$ cat config.mk
export PLATFORM = ihp-sg13g2
export DESIGN_NAME = seg_scan_driver_flat
export DESIGN_NICKNAME = d
export VERILOG_FILES = /design/src/rtl/seg_scan_driver_if.sv /design/src/rtl/seg_scan_driver.sv /design/src/flat_wrapper.sv
export SDC_FILE = /design/constraint.sdc
export NUM_CORES = 1
export LEC_CHECK = 0
export ABC_CLOCK_PERIOD_IN_PS = 1800
export BUFFER_PORTS_ARGS = -buffer_cell sg13g2_buf_2
export CORE_MARGIN = 20
export CORE_UTILIZATION = 40
export CTS_CLUSTER_DIAMETER = 120
export DETAILED_ROUTE_END_ITERATION = 16
export PLACE_DENSITY_LB_ADDON = 0.15
export REMOVE_ABC_BUFFERS = 1
export SETUP_SLACK_MARGIN = 0.2
export SYNTH_ARGS = -nofsm -noshare
export SYNTH_HDL_FRONTEND = slang
export SYNTH_SLANG_ARGS = --single-unit
$ cat constraint.sdc
create_clock -name clk -period 1.8 [get_ports clk]
set_input_delay 0.36 -clock clk [delete_from_list [all_inputs] [get_ports clk]]
set_output_delay 0.36 -clock clk [all_outputs]
set_load 0.02 [all_outputs]
$ cat src/rtl/seg_scan_driver_if.sv
// Host-side bundle for the 4-digit seven-segment scan driver.
// duty exists only when SEG_DIM_EN is defined.
interface seg_scan_driver_if;
  logic        en;
  logic        load;
  logic [27:0] seg_code;
`ifdef SEG_DIM_EN
  logic [3:0]  duty;
`endif
  logic [6:0]  seg;
  logic [3:0]  an;
  logic        frame_start;
  logic        upd_pend;

`ifdef SEG_DIM_EN
  modport master (
    output en, load, seg_code, duty,
    input  seg, an, frame_start, upd_pend
  );
  modport slave (
    input  en, load, seg_code, duty,
    output seg, an, frame_start, upd_pend
  );
`else
  modport master (
    output en, load, seg_code,
    input  seg, an, frame_start, upd_pend
  );
  modport slave (
    input  en, load, seg_code,
    output seg, an, frame_start, upd_pend
  );
`endif
endinterface

$ cat src/rtl/seg_scan_driver.sv
// Time-multiplexed common-anode 4-digit scan driver, frame-synchronous update.
// Optional per-dwell dimming is enabled by defining SEG_DIM_EN.
module seg_scan_driver #(
  parameter int         DIV_LOG2 = 16,
  parameter logic [6:0] SEG_OFF  = 7'b1111111
) (
  input  logic             clk,
  input  logic             rst_n,
  seg_scan_driver_if.slave bus
);

  if (DIV_LOG2 < 4 || DIV_LOG2 > 24) begin : gBadDiv
    $error("seg_scan_driver: DIV_LOG2 out of range 4..24");
  end

  logic [DIV_LOG2-1:0] cnt;
  logic [1:0]          idx;
  logic [27:0]         pending;
  logic [27:0]         display;
  logic                pendV;
  logic                wrapD;
  logic [6:0]          segQ;
  logic [3:0]          anQ;
  logic                frameQ;

  logic       tc;
  logic       boundary;
  logic       gateOpen;
  logic       lit;
  logic [6:0] segSel;
  logic [3:0] anSel;

  assign tc       = &cnt;
  assign boundary = tc && (idx == 2'd3);

`ifdef SEG_DIM_EN
  // On-time sits at the start of each dwell: top nibble of cnt vs duty.
  assign gateOpen = (cnt[DIV_LOG2-1 -: 4] <= bus.duty);
`else
  assign gateOpen = 1'b1;
`endif

  assign lit   = bus.en && gateOpen;
  assign anSel = ~(4'b0001 << idx);

  always_comb begin
    segSel = SEG_OFF;
    unique case (idx)
      2'd0: segSel = display[27:21];
      2'd1: segSel = display[20:14];
      2'd2: segSel = display[13:7];
      2'd3: segSel = display[6:0];
      default: segSel = SEG_OFF;
    endcase
  end

  always_ff @(posedge clk or negedge rst_n) begin
    if (!rst_n) begin
      cnt     <= '0;
      idx     <= 2'd0;
      pending <= '0;
      pendV   <= 1'b0;
      display <= {4{SEG_OFF}};
      wrapD   <= 1'b0;
      anQ     <= 4'b1111;
      segQ    <= SEG_OFF;
      frameQ  <= 1'b0;
    end else begin
      cnt <= cnt + 1'b1;
      if (tc) begin
        idx <= idx + 2'd1;
      end

      // A load on the boundary cycle bypasses the pending buffer.
      if (boundary) begin
        if (bus.load) begin
          display <= bus.seg_code;
        end else if (pendV) begin
          display <= pending;
        end
        pendV <= 1'b0;
      end else if (bus.load) begin
        pending <= bus.seg_code;
        pendV   <= 1'b1;
      end

      anQ  <= lit ? anSel : 4'b1111;
      segQ <= lit ? segSel : SEG_OFF;

      // Two stages so the pulse lines up with digit0's first output.
      wrapD  <= boundary;
      frameQ <= wrapD;
    end
  end

  assign bus.seg         = segQ;
  assign bus.an          = anQ;
  assign bus.frame_start = frameQ;
  assign bus.upd_pend    = pendV;

endmodule
$ cat src/flat_wrapper.sv
// flat-port wrapper written by rule: the top's interface ports become plain ports
module seg_scan_driver_flat 
#(
  parameter int         DIV_LOG2 = 16,
  parameter logic [6:0] SEG_OFF  = 7'b1111111
)
  (clk, rst_n, bus_en, bus_load, bus_seg_code, bus_seg, bus_an, bus_frame_start, bus_upd_pend);
  seg_scan_driver_if bus_i ();
  input  logic clk;
  input  logic rst_n;
  input wire logic [$bits(bus_i.en)-1:0] bus_en;
  input wire logic [$bits(bus_i.load)-1:0] bus_load;
  input wire logic [$bits(bus_i.seg_code)-1:0] bus_seg_code;
  output wire logic [$bits(bus_i.seg)-1:0] bus_seg;
  output wire logic [$bits(bus_i.an)-1:0] bus_an;
  output wire logic [$bits(bus_i.frame_start)-1:0] bus_frame_start;
  output wire logic [$bits(bus_i.upd_pend)-1:0] bus_upd_pend;
  assign bus_i.en = bus_en;
  assign bus_i.load = bus_load;
  assign bus_i.seg_code = bus_seg_code;
  assign bus_seg = bus_i.seg;
  assign bus_an = bus_i.an;
  assign bus_frame_start = bus_i.frame_start;
  assign bus_upd_pend = bus_i.upd_pend;
  seg_scan_driver #(.DIV_LOG2(DIV_LOG2), .SEG_OFF(SEG_OFF)) u_core (.clk(clk), .rst_n(rst_n), .bus(bus_i));
endmodule
# After elaboration in Yosys (flattened, before gate mapping)
# Cells that the tools add are included.
dict set report totals {
  regBits 88
  in_bits 32
  out_inout_bits 13
  word_cells 31
}
dict set report classes {
  add_sub_neg 2
  n_eq_ne 3
  n_shift 1
  mux 7
  bitwise 2
  n_reduce_logical 7
}
# operator n
set ops {}
lappend ops {{28-bit 2-to-1 mux} 2}
lappend ops {{7-bit case mux with 4 select lines} 1}
lappend ops {{16-bit by 1-bit adder with 16-bit output, second input constant} 1}
lappend ops {{16-bit AND reduction} 1}
lappend ops {{7-bit 2-to-1 mux} 1}
lappend ops {{2-bit == test, second input constant} 2}
lappend ops {{4-bit 2-to-1 mux} 1}
lappend ops {{4-bit inverter} 1}
lappend ops {{2-bit AND reduction} 2}
lappend ops {{2-bit nonzero test} 2}
lappend ops {{1-bit by 2-bit left shift with 4-bit output, first input constant} 1}
lappend ops {{2-bit by 1-bit adder with 2-bit output, second input constant} 1}
lappend ops {{2-bit by 1-bit == test with 1-bit output, second input constant} 1}
lappend ops {{2-bit zero test} 1}
lappend ops {{1-bit 2-to-1 mux} 2}
lappend ops {{1-bit logical AND} 1}
lappend ops {{1-bit inverter} 1}

# Depth between registers and ports, before layout
# Gate-level depths: netlist of run 1.
dict set report depth {
  depth_word 4
  depth_mapped 6
  mapped_depth_nobuf 4
}

# Worst setup path after synthesis of run 1
# Ideal clock, no wire load.
dict set report synth_path {
  path_kind {reg2reg}
  from {reg u_core.cnt[0]}
  to {reg u_core.pending[10]}
  setup_ps 122
  arrival_time_ps 1214
  path_slack_ps 464
  path_stages_with_launch 7
  n_path_buf 2
  cell_sequence {dfrbpq_1 -> nand4_1 -> or4_1 -> o21ai_1 -> buf_4 -> buf_8 -> mux2_1}
}
dict set report synth_via {
  elab_chain_cells 4
}
# element line_no
set synth_lines {}
lappend synth_lines {{from (decl)} seg_scan_driver.sv:16} ;# logic [DIV_LOG2-1:0] cnt;
lappend synth_lines {{from (signal assigned)} seg_scan_driver.sv:69} ;# cnt <= cnt + 1'b1;
lappend synth_lines {{16-bit AND reduction} seg_scan_driver.sv:33} ;# assign tc = &cnt;
lappend synth_lines {{1-bit logical AND} seg_scan_driver.sv:34} ;# assign boundary = tc && (idx == 2'd3);
lappend synth_lines {{1-bit inverter (no source line)} --}
lappend synth_lines {{2-bit AND reduction (no source line)} --}
lappend synth_lines {{to (signal assigned)} seg_scan_driver.sv:83} ;# pending <= bus.seg_code;
lappend synth_lines {{to (decl)} seg_scan_driver.sv:18} ;# logic [27:0] pending;
# No other way between the ends.
# A chain may end at the register's enable or synchronous reset.

# Worst setup path in the final report of run 1
dict set report layout_path {
  from {reg u_core.cnt[6]}
  to {reg u_core.pending[6]}
}
# Same word-level chain as after synthesis.

==> results of run 1 <==
==> registers in the layout, indices dropped and copies added, names as in the netlist, 2 cells and up <==
register,flops
u_core.cnt,16
u_core.pending,28
u_core.bus.seg,7
u_core.bus.an,4
u_core.idx,2
u_core.display,28
==> area by class of cell <==
type	instances	area share, %
flip-flops and latches	88	52.53
clock buffers	17	4.776
clock inverters	8	0.5306
inverters	16	1.061
repair buffers	97	9.750
multi-input cells	232	31.35
==> cells in the final DEF (no fill, tap or decap), types with 7 or more instances in the layout <==
master,n
mux4_1,7
nand4_1,8
buf_2,49
mux2_1,28
buf_8,16
a21oi_1,56
buf_1,47
inv_1,24
dfrbpq_1,88
and2_1,8
o21ai_1,29
nand2_1,62
xnor2_1,13
==> worst max-delay path, delay by kind of cell, from the launching register on <==
| family | cells | cell delay [ps] |
|---|---|---|
| and+or+nand+nor | 2 | 440 |
| buffers and inverters | 2 | 360 |
| AOI/OAI and AO/OA | 1 | 110 |
| muxes | 1 | 210 |
| DFF | 1 | 220 |
==> path summary, 6_finish.rpt <==
path                                from                      to  slack (ps)  depth (start not counted)
max                        u_core.cnt[6]       u_core.pending[6]         340                          6
min                         u_core.wrapD  u_core.bus.frame_start         200                          0
max reg2reg                u_core.cnt[6]       u_core.pending[6]         340                          6
min reg2reg                 u_core.wrapD  u_core.bus.frame_start         200                          0
max in group asynchronous          rst_n        u_core.bus.an[1]        1040                          3
min in group asynchronous          rst_n       u_core.bus.seg[6]         230                          1
==> routing by layer <==
metal	global-route usage, %	vias to the layer above
Metal1	-	1501
Metal2	13.16	1212
Metal3	9.064	14
Metal4	0	0
Metal5	0	-
==> per-stage QoR <==
| stage | std cells | util (%) | setup TNS (ps) |
|---|---|---|---|
| global placement | 430 | 45.15 | 0 |
| global route | 458 | 47.85 | 0 |
| finish | 458 | 47.85 | 0 |
| detailed placement | 430 | 45.15 | 0 |
| CTS | 455 | 47.69 | 0 |
| floorplan | 336 | - | -15840 |
==> logic make-up after synthesis <==
family | count (synthesis) | share of synthesized area [%]
flip-flops | 88 | 60.03
buffers and inverters | 39 | 4.144
AND/OR/NAND/NOR | 95 | 10.86
multiplexers | 35 | 10.79
XOR/XNOR | 17 | 3.436
AO/OA/AOI/OAI | 85 | 10.74
==> report_power, final <==
part,total (mW),switching (mW),internal [mW]
clock network,1.18,0.497,0.684
registers,2.70,0.0188,2.68
logic,0.176,0.0925,0.0838
==> timing repair <==
action / 4_1_cts / 5_1_grt
setup endpoints to repair: 0 / 35
resized for setup: 0 / 2
setup buffers: 0 / 3
==> flow_summary.json, run 1 <==
{
  "status": "finished, violations left",
  "violations": "fanout limit",
  "cts-root-buf": "buf_4",
  "hold_path.class": "reg -> reg",
  "relSlewSlack_pct": 85.97,
  "io_buffers": 44,
  "cts-htree-levels": 4,
  "dr.pass1.iters": 4,
  "drc": 0,
  "grt_pass1_vias": 2996,
  "ant_nets": 0,
  "setup_ws_ps": 341.3,
  "setup.worst_path.class": "reg -> reg",
  "overflow": 0,
  "total_power_mw": 4.060,
  "antenna_found_initial": 0,
  "syn_inst": 359,
  "drt_iter0_drc": 107,
  "fp.dieArea_mm2": 0.03027,
  "area_growth_pct": 14.27,
  "tap_cells": 0,
  "worstPathCellList": "nand4_1 > or4_1 > o21ai_1 > buf_4 > buf_1 > mux2_1",
  "routabilityCongestion": 0.5107,
  "die-width_um": 174.0,
  "vias_per_cell": 5.954,
  "clock_latency_ps": 340,
  "avgSynthCellArea_um2": 20.00,
  "clk_transition_reported_paths_ps": 40,
  "setup_viol": 0,
  "drt-metal2-wl_um": 6176,
  "coreArea_mm2": 0.01715,
  "cts_max_path_buffers": 2,
  "regArea_mm2": 0.004311,
  "finClkSkew_ps": 5.882,
  "synth_cell_types": 22,
  "critPathMaxStageDelay_ps": 230,
  "wl_per_cell_um": 25.45,
  "power_density_mw_per_mm2": 494.8,
  "ys_ff_latch": 88,
  "synth_ff_type": "dfrbpq_1",
  "drv_slew": 0,
  "vias": 2727,
  "post-dp-hpwl_um": 8674,
  "finalHoldViolCount": 0,
  "cts_made_buffers": 17,
  "cp-end-kind": "flip-flop",
  "dp_slack_ps": 251.7,
  "maxCapViolations": 0,
  "cpMaxStageDelayCell": "or4_1",
  "place_area_mm2": 0.007744,
  "cp_max_fo": 8,
  "grt_util_all_layers_pct": 5.446,
  "synth_warnings": 1,
  "cts_tree": "done",
  "hold_buffers": 0,
  "synth_area_leaders": "dfrbpq_1, a21oi_1, mux2_1",
  "drv_fanout": 1,
  "multiInputGateArea_mm2": 0.002573,
  "start_kind": "flip-flop",
  "chipHeight_um": 174.0,
  "top_layer": "Metal4",
  "yosys.area.top_type_share_pct": 60.03,
  "synthTopCellsByCount": "dfrbpq_1, nand2_1, a21oi_1, o21ai_1, mux2_1",
  "rsz0062_at_grt": "yes",
  "syn_area_mm2": 0.007181,
  "grt_max_degree": 17,
  "metal4_wirelength_um": 52,
  "num_io_pins": 45,
  "max_slew.worst_pin.slew_ps": 351.9,
  "peakVddDrop_mv": 5.075,
  "p_leak_nw": 598.3,
  "fin_nets": 484,
  "worst_hold_slack_ps": 202.2,
  "grt_pass1_wl_um": 18730,
  "cts_num_sinks": 88,
  "ys_seq_area_share_pct": 60.03,
  "synth_area_leader_cell": "dfrbpq_1",
  "fillers": 1012,
  "row_count": 34,
  "insertedDiodeCount": 0,
  "start_util_pct": 41.87,
  "critPathArrivalTime_ps": 1680,
  "final_cell_area_mm2": 0.008207,
  "worstPathRequired_ps": 2020,
  "period_share_pct": 81.04,
  "max_freq_mhz": 685.6,
  "drive_gt1_share_pct": 14.85,
  "synth.most_common_cell": "dfrbpq_1",
  "wl_um": 11660,
  "route.metal3.wl_um": 5428,
  "min_period_ps": 1459
}
Note: power is estimated with default switching activity, not from simulation.
==> run 2, diff against run 1 <==
ABC_CLOCK_PERIOD_IN_PS = 1300   (was 1800)
clock period = 1.3 ns   (was 1.8 ns; I/O delays follow)
==> run 2 against run 1 <==
Compared with the run above: the run still ends with fanout limit unresolved; via count is 5.8% higher; final area is 14% higher; setup slack worse by 290 ps; sequential power is 39% higher; clock power is 39% higher; register-to-register slack worse by 290 ps; hold slack worse by 110 ps; sequential share of layout area is 6.2 points lower; maximum frequency is 16% higher; combinational power is 66% higher; non-clock buffer count is 36 higher; critical path type unchanged; highest routed layer is now Metal5.
==> flow_summary.json, run 2 (synthesis gave the netlist of run 1 again) <==
{
  "status": "finished, violations left",
  "violations": "fanout limit",
  "max_freq_mhz": 798.5,
  "min_period_ps": 1252,
  "drc": 0,
  "worstPathRequired_ps": 1520,
  "cts-htree-levels": 4,
  "overflow": 0,
  "reg.largest.list": "u_core.display: 28 flops, u_core.pending: 28 flops, u_core.cnt: 16 flops",
  "max_slew.worst_pin.slew_ps": 226.1,
  "grt_max_degree": 17,
  "maxCapViolations": 0,
  "cp-end-kind": "flip-flop",
  "grt_pass1_vias": 3096,
  "start_kind": "flip-flop",
  "rsz0062_at_grt": "yes",
  "area_growth_pct": 29.76,
  "drive_gt1_share_pct": 33.00,
  "die-width_um": 174.0,
  "total_power_mw": 5.681,
  "tap_cells": 0,
  "chipHeight_um": 174.0,
  "routabilityCongestion": 0.5111,
  "ant_nets": 0,
  "mostFrequentLayoutCells": "dfrbpq_1, buf_2, nand2_1",
  "setup_viol": 0,
  "post-dp-hpwl_um": 8994,
  "finalHoldViolCount": 0,
  "coreArea_mm2": 0.01715,
  "p_leak_nw": 556.0,
  "cts_tree": "done",
  "swShare_pct": 15.26,
  "drv_fanout": 1,
  "p_comb_share_pct": 5.1,
  "start_util_pct": 41.87,
  "intPower_mw": 4.813,
  "wl_um": 12540,
  "num_io_pins": 45,
  "drt_iter0_drc": 84,
  "peakVddDrop_mv": 5.944,
  "worst_hold_slack_ps": 93.62,
  "cts_max_path_buffers": 2,
  "critPathArrivalTime_ps": 1480,
  "vias_per_cell": 5.842,
  "seqPwrFrac_pct": 65.9,
  "dr.pass1.iters": 4,
  "insertedDiodeCount": 0,
  "io_buffers": 44,
  "clock_latency_ps": 340,
  "period_share_pct": 96.34,
  "wl_per_cell_um": 25.38,
  "relSlewSlack_pct": 90.98,
  "cts_made_buffers": 17,
  "p_sw_uw": 866.6,
  "power_density_mw_per_mm2": 609.6,
  "layout_commonest_cell": "dfrbpq_1",
  "cts-root-buf": "buf_4",
  "clk_transition_reported_paths_ps": 40,
  "row_count": 34,
  "hold_path.class": "in -> reg",
  "finalNonFillerCells": 494,
  "fin_nets": 520,
  "clock_power_share_pct": 29.0,
  "drv_slew": 0,
  "grt_pass1_wl_um": 19700,
  "cts_num_sinks": 88,
  "setup.worst_path.class": "reg -> reg",
  "cp_max_fo": 8,
  "grt_util_all_layers_pct": 5.769,
  "fp.dieArea_mm2": 0.03027,
  "finClkSkew_ps": 6.795,
  "dp_cells": 448,
  "vias": 2886,
  "fillers": 949,
  "antenna_found_initial": 0
}
run 2: changes by cell type in the layout (fill, tap and decap cells not counted), moves of 3 or more:
cell      previous run  this run
a21oi_1             56        12
a21oi_2              0        44
buf_8               16        38
buf_2               49        62
buf_1               47        42
buf_16               0         5
dfrbpq_1            88        84
dfrbpq_2             0         4
nor2_1               5         2
nor2_2               0         3
run 2: worst paths after layout:
check | from | endpoint | slack (ps) | cells past startpoint
worst max-delay path | u_core.cnt[12] | u_core.pending[12] | 50 | 6
worst min-delay path | bus_en | u_core.bus.seg[4] | 90 | 2
worst max register to register | u_core.cnt[12] | u_core.pending[12] | 50 | 6
worst min register to register | u_core.wrapD | u_core.bus.frame_start | 200 | 0
max in group asynchronous | rst_n | u_core.display[3] | 820 | 2
min in group asynchronous | rst_n | u_core.display[23] | 180 | 1
run 2: cell type report:
cell class	instances	area, µm²	area share [%]
Inverter	16	87.09	0.9346
Timing Repair Buffer	133	1642	17.62
Clock buffer	17	391.9	4.206
Multi-Input combinational cell	232	2836	30.43
Sequential cell	88	4318	46.34
Clock inverter	8	43.55	0.4673
run 2: critical path, stage by stage (launching register included):
cell and delay (ps):
dfrbpq_1 190, nand4_1 140, or4_1 250, o21ai_1 170, buf_8 150, buf_16 90
mux2_1 150
run 2: what timing repair did:
item	4_1_cts	5_1_grt
pin swaps	3	10
endpoints found under the setup margin	64	67
resized for setup	21	86
setup buffers	4	17
endpoints found under the hold margin	0	0
hold buffers	0	0
run 2: power by group through the flow:
stage	clock [mW]	sequential (mW)	combinational, mW
after global routing	1.79	3.75	0.324
after detailed placement	0	3.78	0.268
final	1.64	3.74	0.292
after floorplan	0	3.77	0.124
after global placement	0	3.78	0.266
after CTS	1.69	3.74	0.285
run 2: routing by layer:
layer	wire length (µm)	up-vias	share of wire [%]	global-route usage, %
Metal5	3	-	0.024	0
Metal3	5538	19	44	9.449
Metal4	149	2	1.2	0
Metal2	6845	1290	55	14.14
Metal1	-	1575	-	-
run 2: per-stage QoR:
step                setup TNS (ps)  util (%)  setup WS (ps)  area (µm²)
finish                           0     54.34          47.58        9319
global route                 -1296     54.34         -58.71        9319
floorplan                   -45710         -         -928.6        6971
detailed placement          -176.9     46.64         -20.23        7998
CTS                              0     50.04          40.94        8582
global placement            -110.7     46.64         -13.21        7998
==> run 3, diff against run 2 <==
ABC_AREA = 1   (was not set)
==> run 3 against run 2 <==
Compared with the run above: the run ends with fanout limit, setup timing unresolved; non-clock buffer count increased by 48; sequential power about the same; clock-buffer cell count unchanged.
==> flow_summary.json, run 3 <==
{
  "syn_inst": 452,
  "final_cell_area_mm2": 0.009678,
  "path_buf_inv": 18,
  "dp_cells": 564,
  "cts_made_buffers": 17,
  "num_io_pins": 45,
  "cts_max_path_buffers": 2,
  "area_growth_pct": 30.83,
  "io_buffers": 44,
  "avgSynthCellArea_um2": 16.37,
  "vias": 3357,
  "finClkSkew_ps": 4.429,
  "synth_xor_area_share_pct": 2.158,
  "grt_pass1_vias": 3629,
  "chipHeight_um": 176.0,
  "drive_gt1_share_pct": 28.32,
  "maxCapViolations": 0,
  "period_share_pct": 133.3,
  "ant_nets": 0,
  "worstPathCellList": "nand3_1 > buf_1 > buf_1 > buf_1 > buf_2 > buf_1 > buf_1 > buf_1 > buf_1 > buf_1 > buf_2 > buf_1 > buf_2 > buf_1 > buf_1 > buf_1 > buf_1 > buf_1 > buf_1 > xnor2_1",
  "clock_latency_ps": 340,
  "post-dp-hpwl_um": 9928,
  "mostFrequentLayoutCells": "buf_1, dfrbpq_1, buf_2",
  "antenna_found_initial": 0,
  "setup_viol": 63,
  "synth_compound_area_share_pct": 4.783,
  "rsz0062_at_grt": "yes",
  "setup_ws_ps": -432.7,
  "synth_ff_type": "dfrbpq_1",
  "die-width_um": 176.0,
  "crit_family": "buffers and inverters",
  "cts-root-buf": "buf_4",
  "drt_iter0_drc": 115,
  "synth.most_common_cell": "nand2_1",
  "finalNonFillerCells": 632,
  "hold_buffers": 0,
  "ys_ff_latch": 88,
  "finalHoldViolCount": 0,
  "worstPathRequired_ps": 1510,
  "max_slew.worst_pin.slew_ps": 300.4,
  "drv_fanout": 1,
  "coreArea_mm2": 0.01791,
  "relSlewSlack_pct": 88.02,
  "hold_path.class": "in -> reg",
  "peakVddDrop_mv": 8.148,
  "grt_max_degree": 17,
  "start_util_pct": 41.31,
  "dr.pass1.iters": 4,
  "critPathMaxStageDelay_ps": 200,
  "power_density_mw_per_mm2": 585.3,
  "tap_cells": 0,
  "cp-end-kind": "flip-flop",
  "row_count": 35,
  "synth_area_leader_cell": "dfrbpq_1",
  "cts_tree": "done",
  "max_freq_mhz": 577.1,
  "wl_per_cell_um": 21.96,
  "cts-htree-levels": 4,
  "fp.dieArea_mm2": 0.03097,
  "cts_num_sinks": 88,
  "synth_area_leaders": "dfrbpq_1, nand2_1, nand3_1",
  "synth_cell_types": 23,
  "yosys.area.top_type_share_pct": 58.28,
  "vias_per_cell": 5.312,
  "drv_slew": 0,
  "clk_transition_reported_paths_ps": 40,
  "path_common_cell": "buf_1",
  "place_area_mm2": 0.008437,
  "violations": "fanout limit, setup timing",
  "drc": 0,
  "cpMaxStageDelayCell": "dfrbpq_2",
  "wl_um": 13880,
  "ys_seq_area_share_pct": 58.28,
  "critPathArrivalTime_ps": 1950,
  "routabilityCongestion": 0.4792,
  "p_leak_nw": 571.6,
  "synth_warnings": 1,
  "syn_area_mm2": 0.007397,
  "total_power_mw": 5.664,
  "setup.worst_path.class": "reg -> reg",
  "reg.largest.list": "u_core.display: 28 flops, u_core.pending: 28 flops, u_core.cnt: 16 flops",
  "grt_util_all_layers_pct": 6.282,
  "synth.mux.area_fraction_pct": 0,
  "cp_max_fo": 3,
  "overflow": 0,
  "synth_comb_area_leader": "simple AND/OR/NAND/NOR gates",
  "status": "finished, violations left",
  "start_kind": "flip-flop",
  "insertedDiodeCount": 0,
  "fin_nets": 658,
  "min_period_ps": 1733,
  "grt_pass1_wl_um": 22330,
  "synth-simple-area-share_pct": 29.21,
  "synthTopCellsByCount": "nand2_1, dfrbpq_1, nand3_1, o21ai_1, nor2_1",
  "layout_commonest_cell": "buf_1"
}
[run 3: metrics by stage]
stage          setup TNS, ps  util [%]  hold slack (ps)  worst slack, ps
3_5_place_dp          -21290     47.11            186.2           -441.8
6_report              -18470     54.04            99.69           -432.7
4_1_cts               -18370     52.66            82.19           -333.1
2_1_floorplan         -57720         -            183.6            -1013
5_1_grt               -28190     54.04            71.82           -591.8
3_3_place_gp          -18870     47.11            186.8           -421.7
[run 3: layout make-up]
class,instances,area [µm²]
Clock inverter,8,43.55
Inverter,28,156.0
Timing Repair Buffer,181,1896
Multi-Input combinational cell,310,2874
Sequential cell,88,4316
Fill cell,1025,8230
Clock buffer,17,391.9
[run 3: layer usage]
| layer | vias up | track usage [%] | wire length (µm) |
|---|---|---|---|
| Metal1 | 1896 | - | - |
| Metal2 | 1436 | 15.49 | 7815 |
| Metal3 | 25 | 10.24 | 5945 |
| Metal4 | 0 | 0 | 119 |
| Metal5 | - | 0 | 0 |
[run 3: cell families after synthesis]
kind of cell	count (synthesis)
xor gates and xnor gates	11
and+or+nand+nor	260
buffers and inverters	54
AOI/OAI and AO/OA	39
DFF	88
[run 3: where the power goes]
part,switching (mW),total (mW),internal [mW]
logic,0.143,0.277,0.134
clock network,0.697,1.64,0.946
registers,0.0289,3.74,3.71
[run 3: final timing paths]
check,slack [ps],end,from,cells after the start
max,-430,u_core.cnt[3],u_core.cnt[1],20
min,100,u_core.pending[17],bus_seg_code[17],3
max reg2reg,-430,u_core.cnt[3],u_core.cnt[1],20
min reg2reg,200,u_core.bus.frame_start,u_core.wrapD,0
max in group asynchronous,720,u_core.cnt[3],rst_n,3
min in group asynchronous,200,u_core.pending[24],rst_n,1
[run 3: worst min-delay path: cells and delay by family]
| kind | cells | cell delay, ps |
|---|---|---|
| and+or+nand+nor | 2 | 80 |
| buffers and inverters | 1 | 60 |
[run 3: what timing repair did]
action	in CTS	in global routing
cloned	0	0
pin swaps	11	9
gates resized for setup	53	45
setup buffers	37	6
endpoints found under the setup margin	65	67
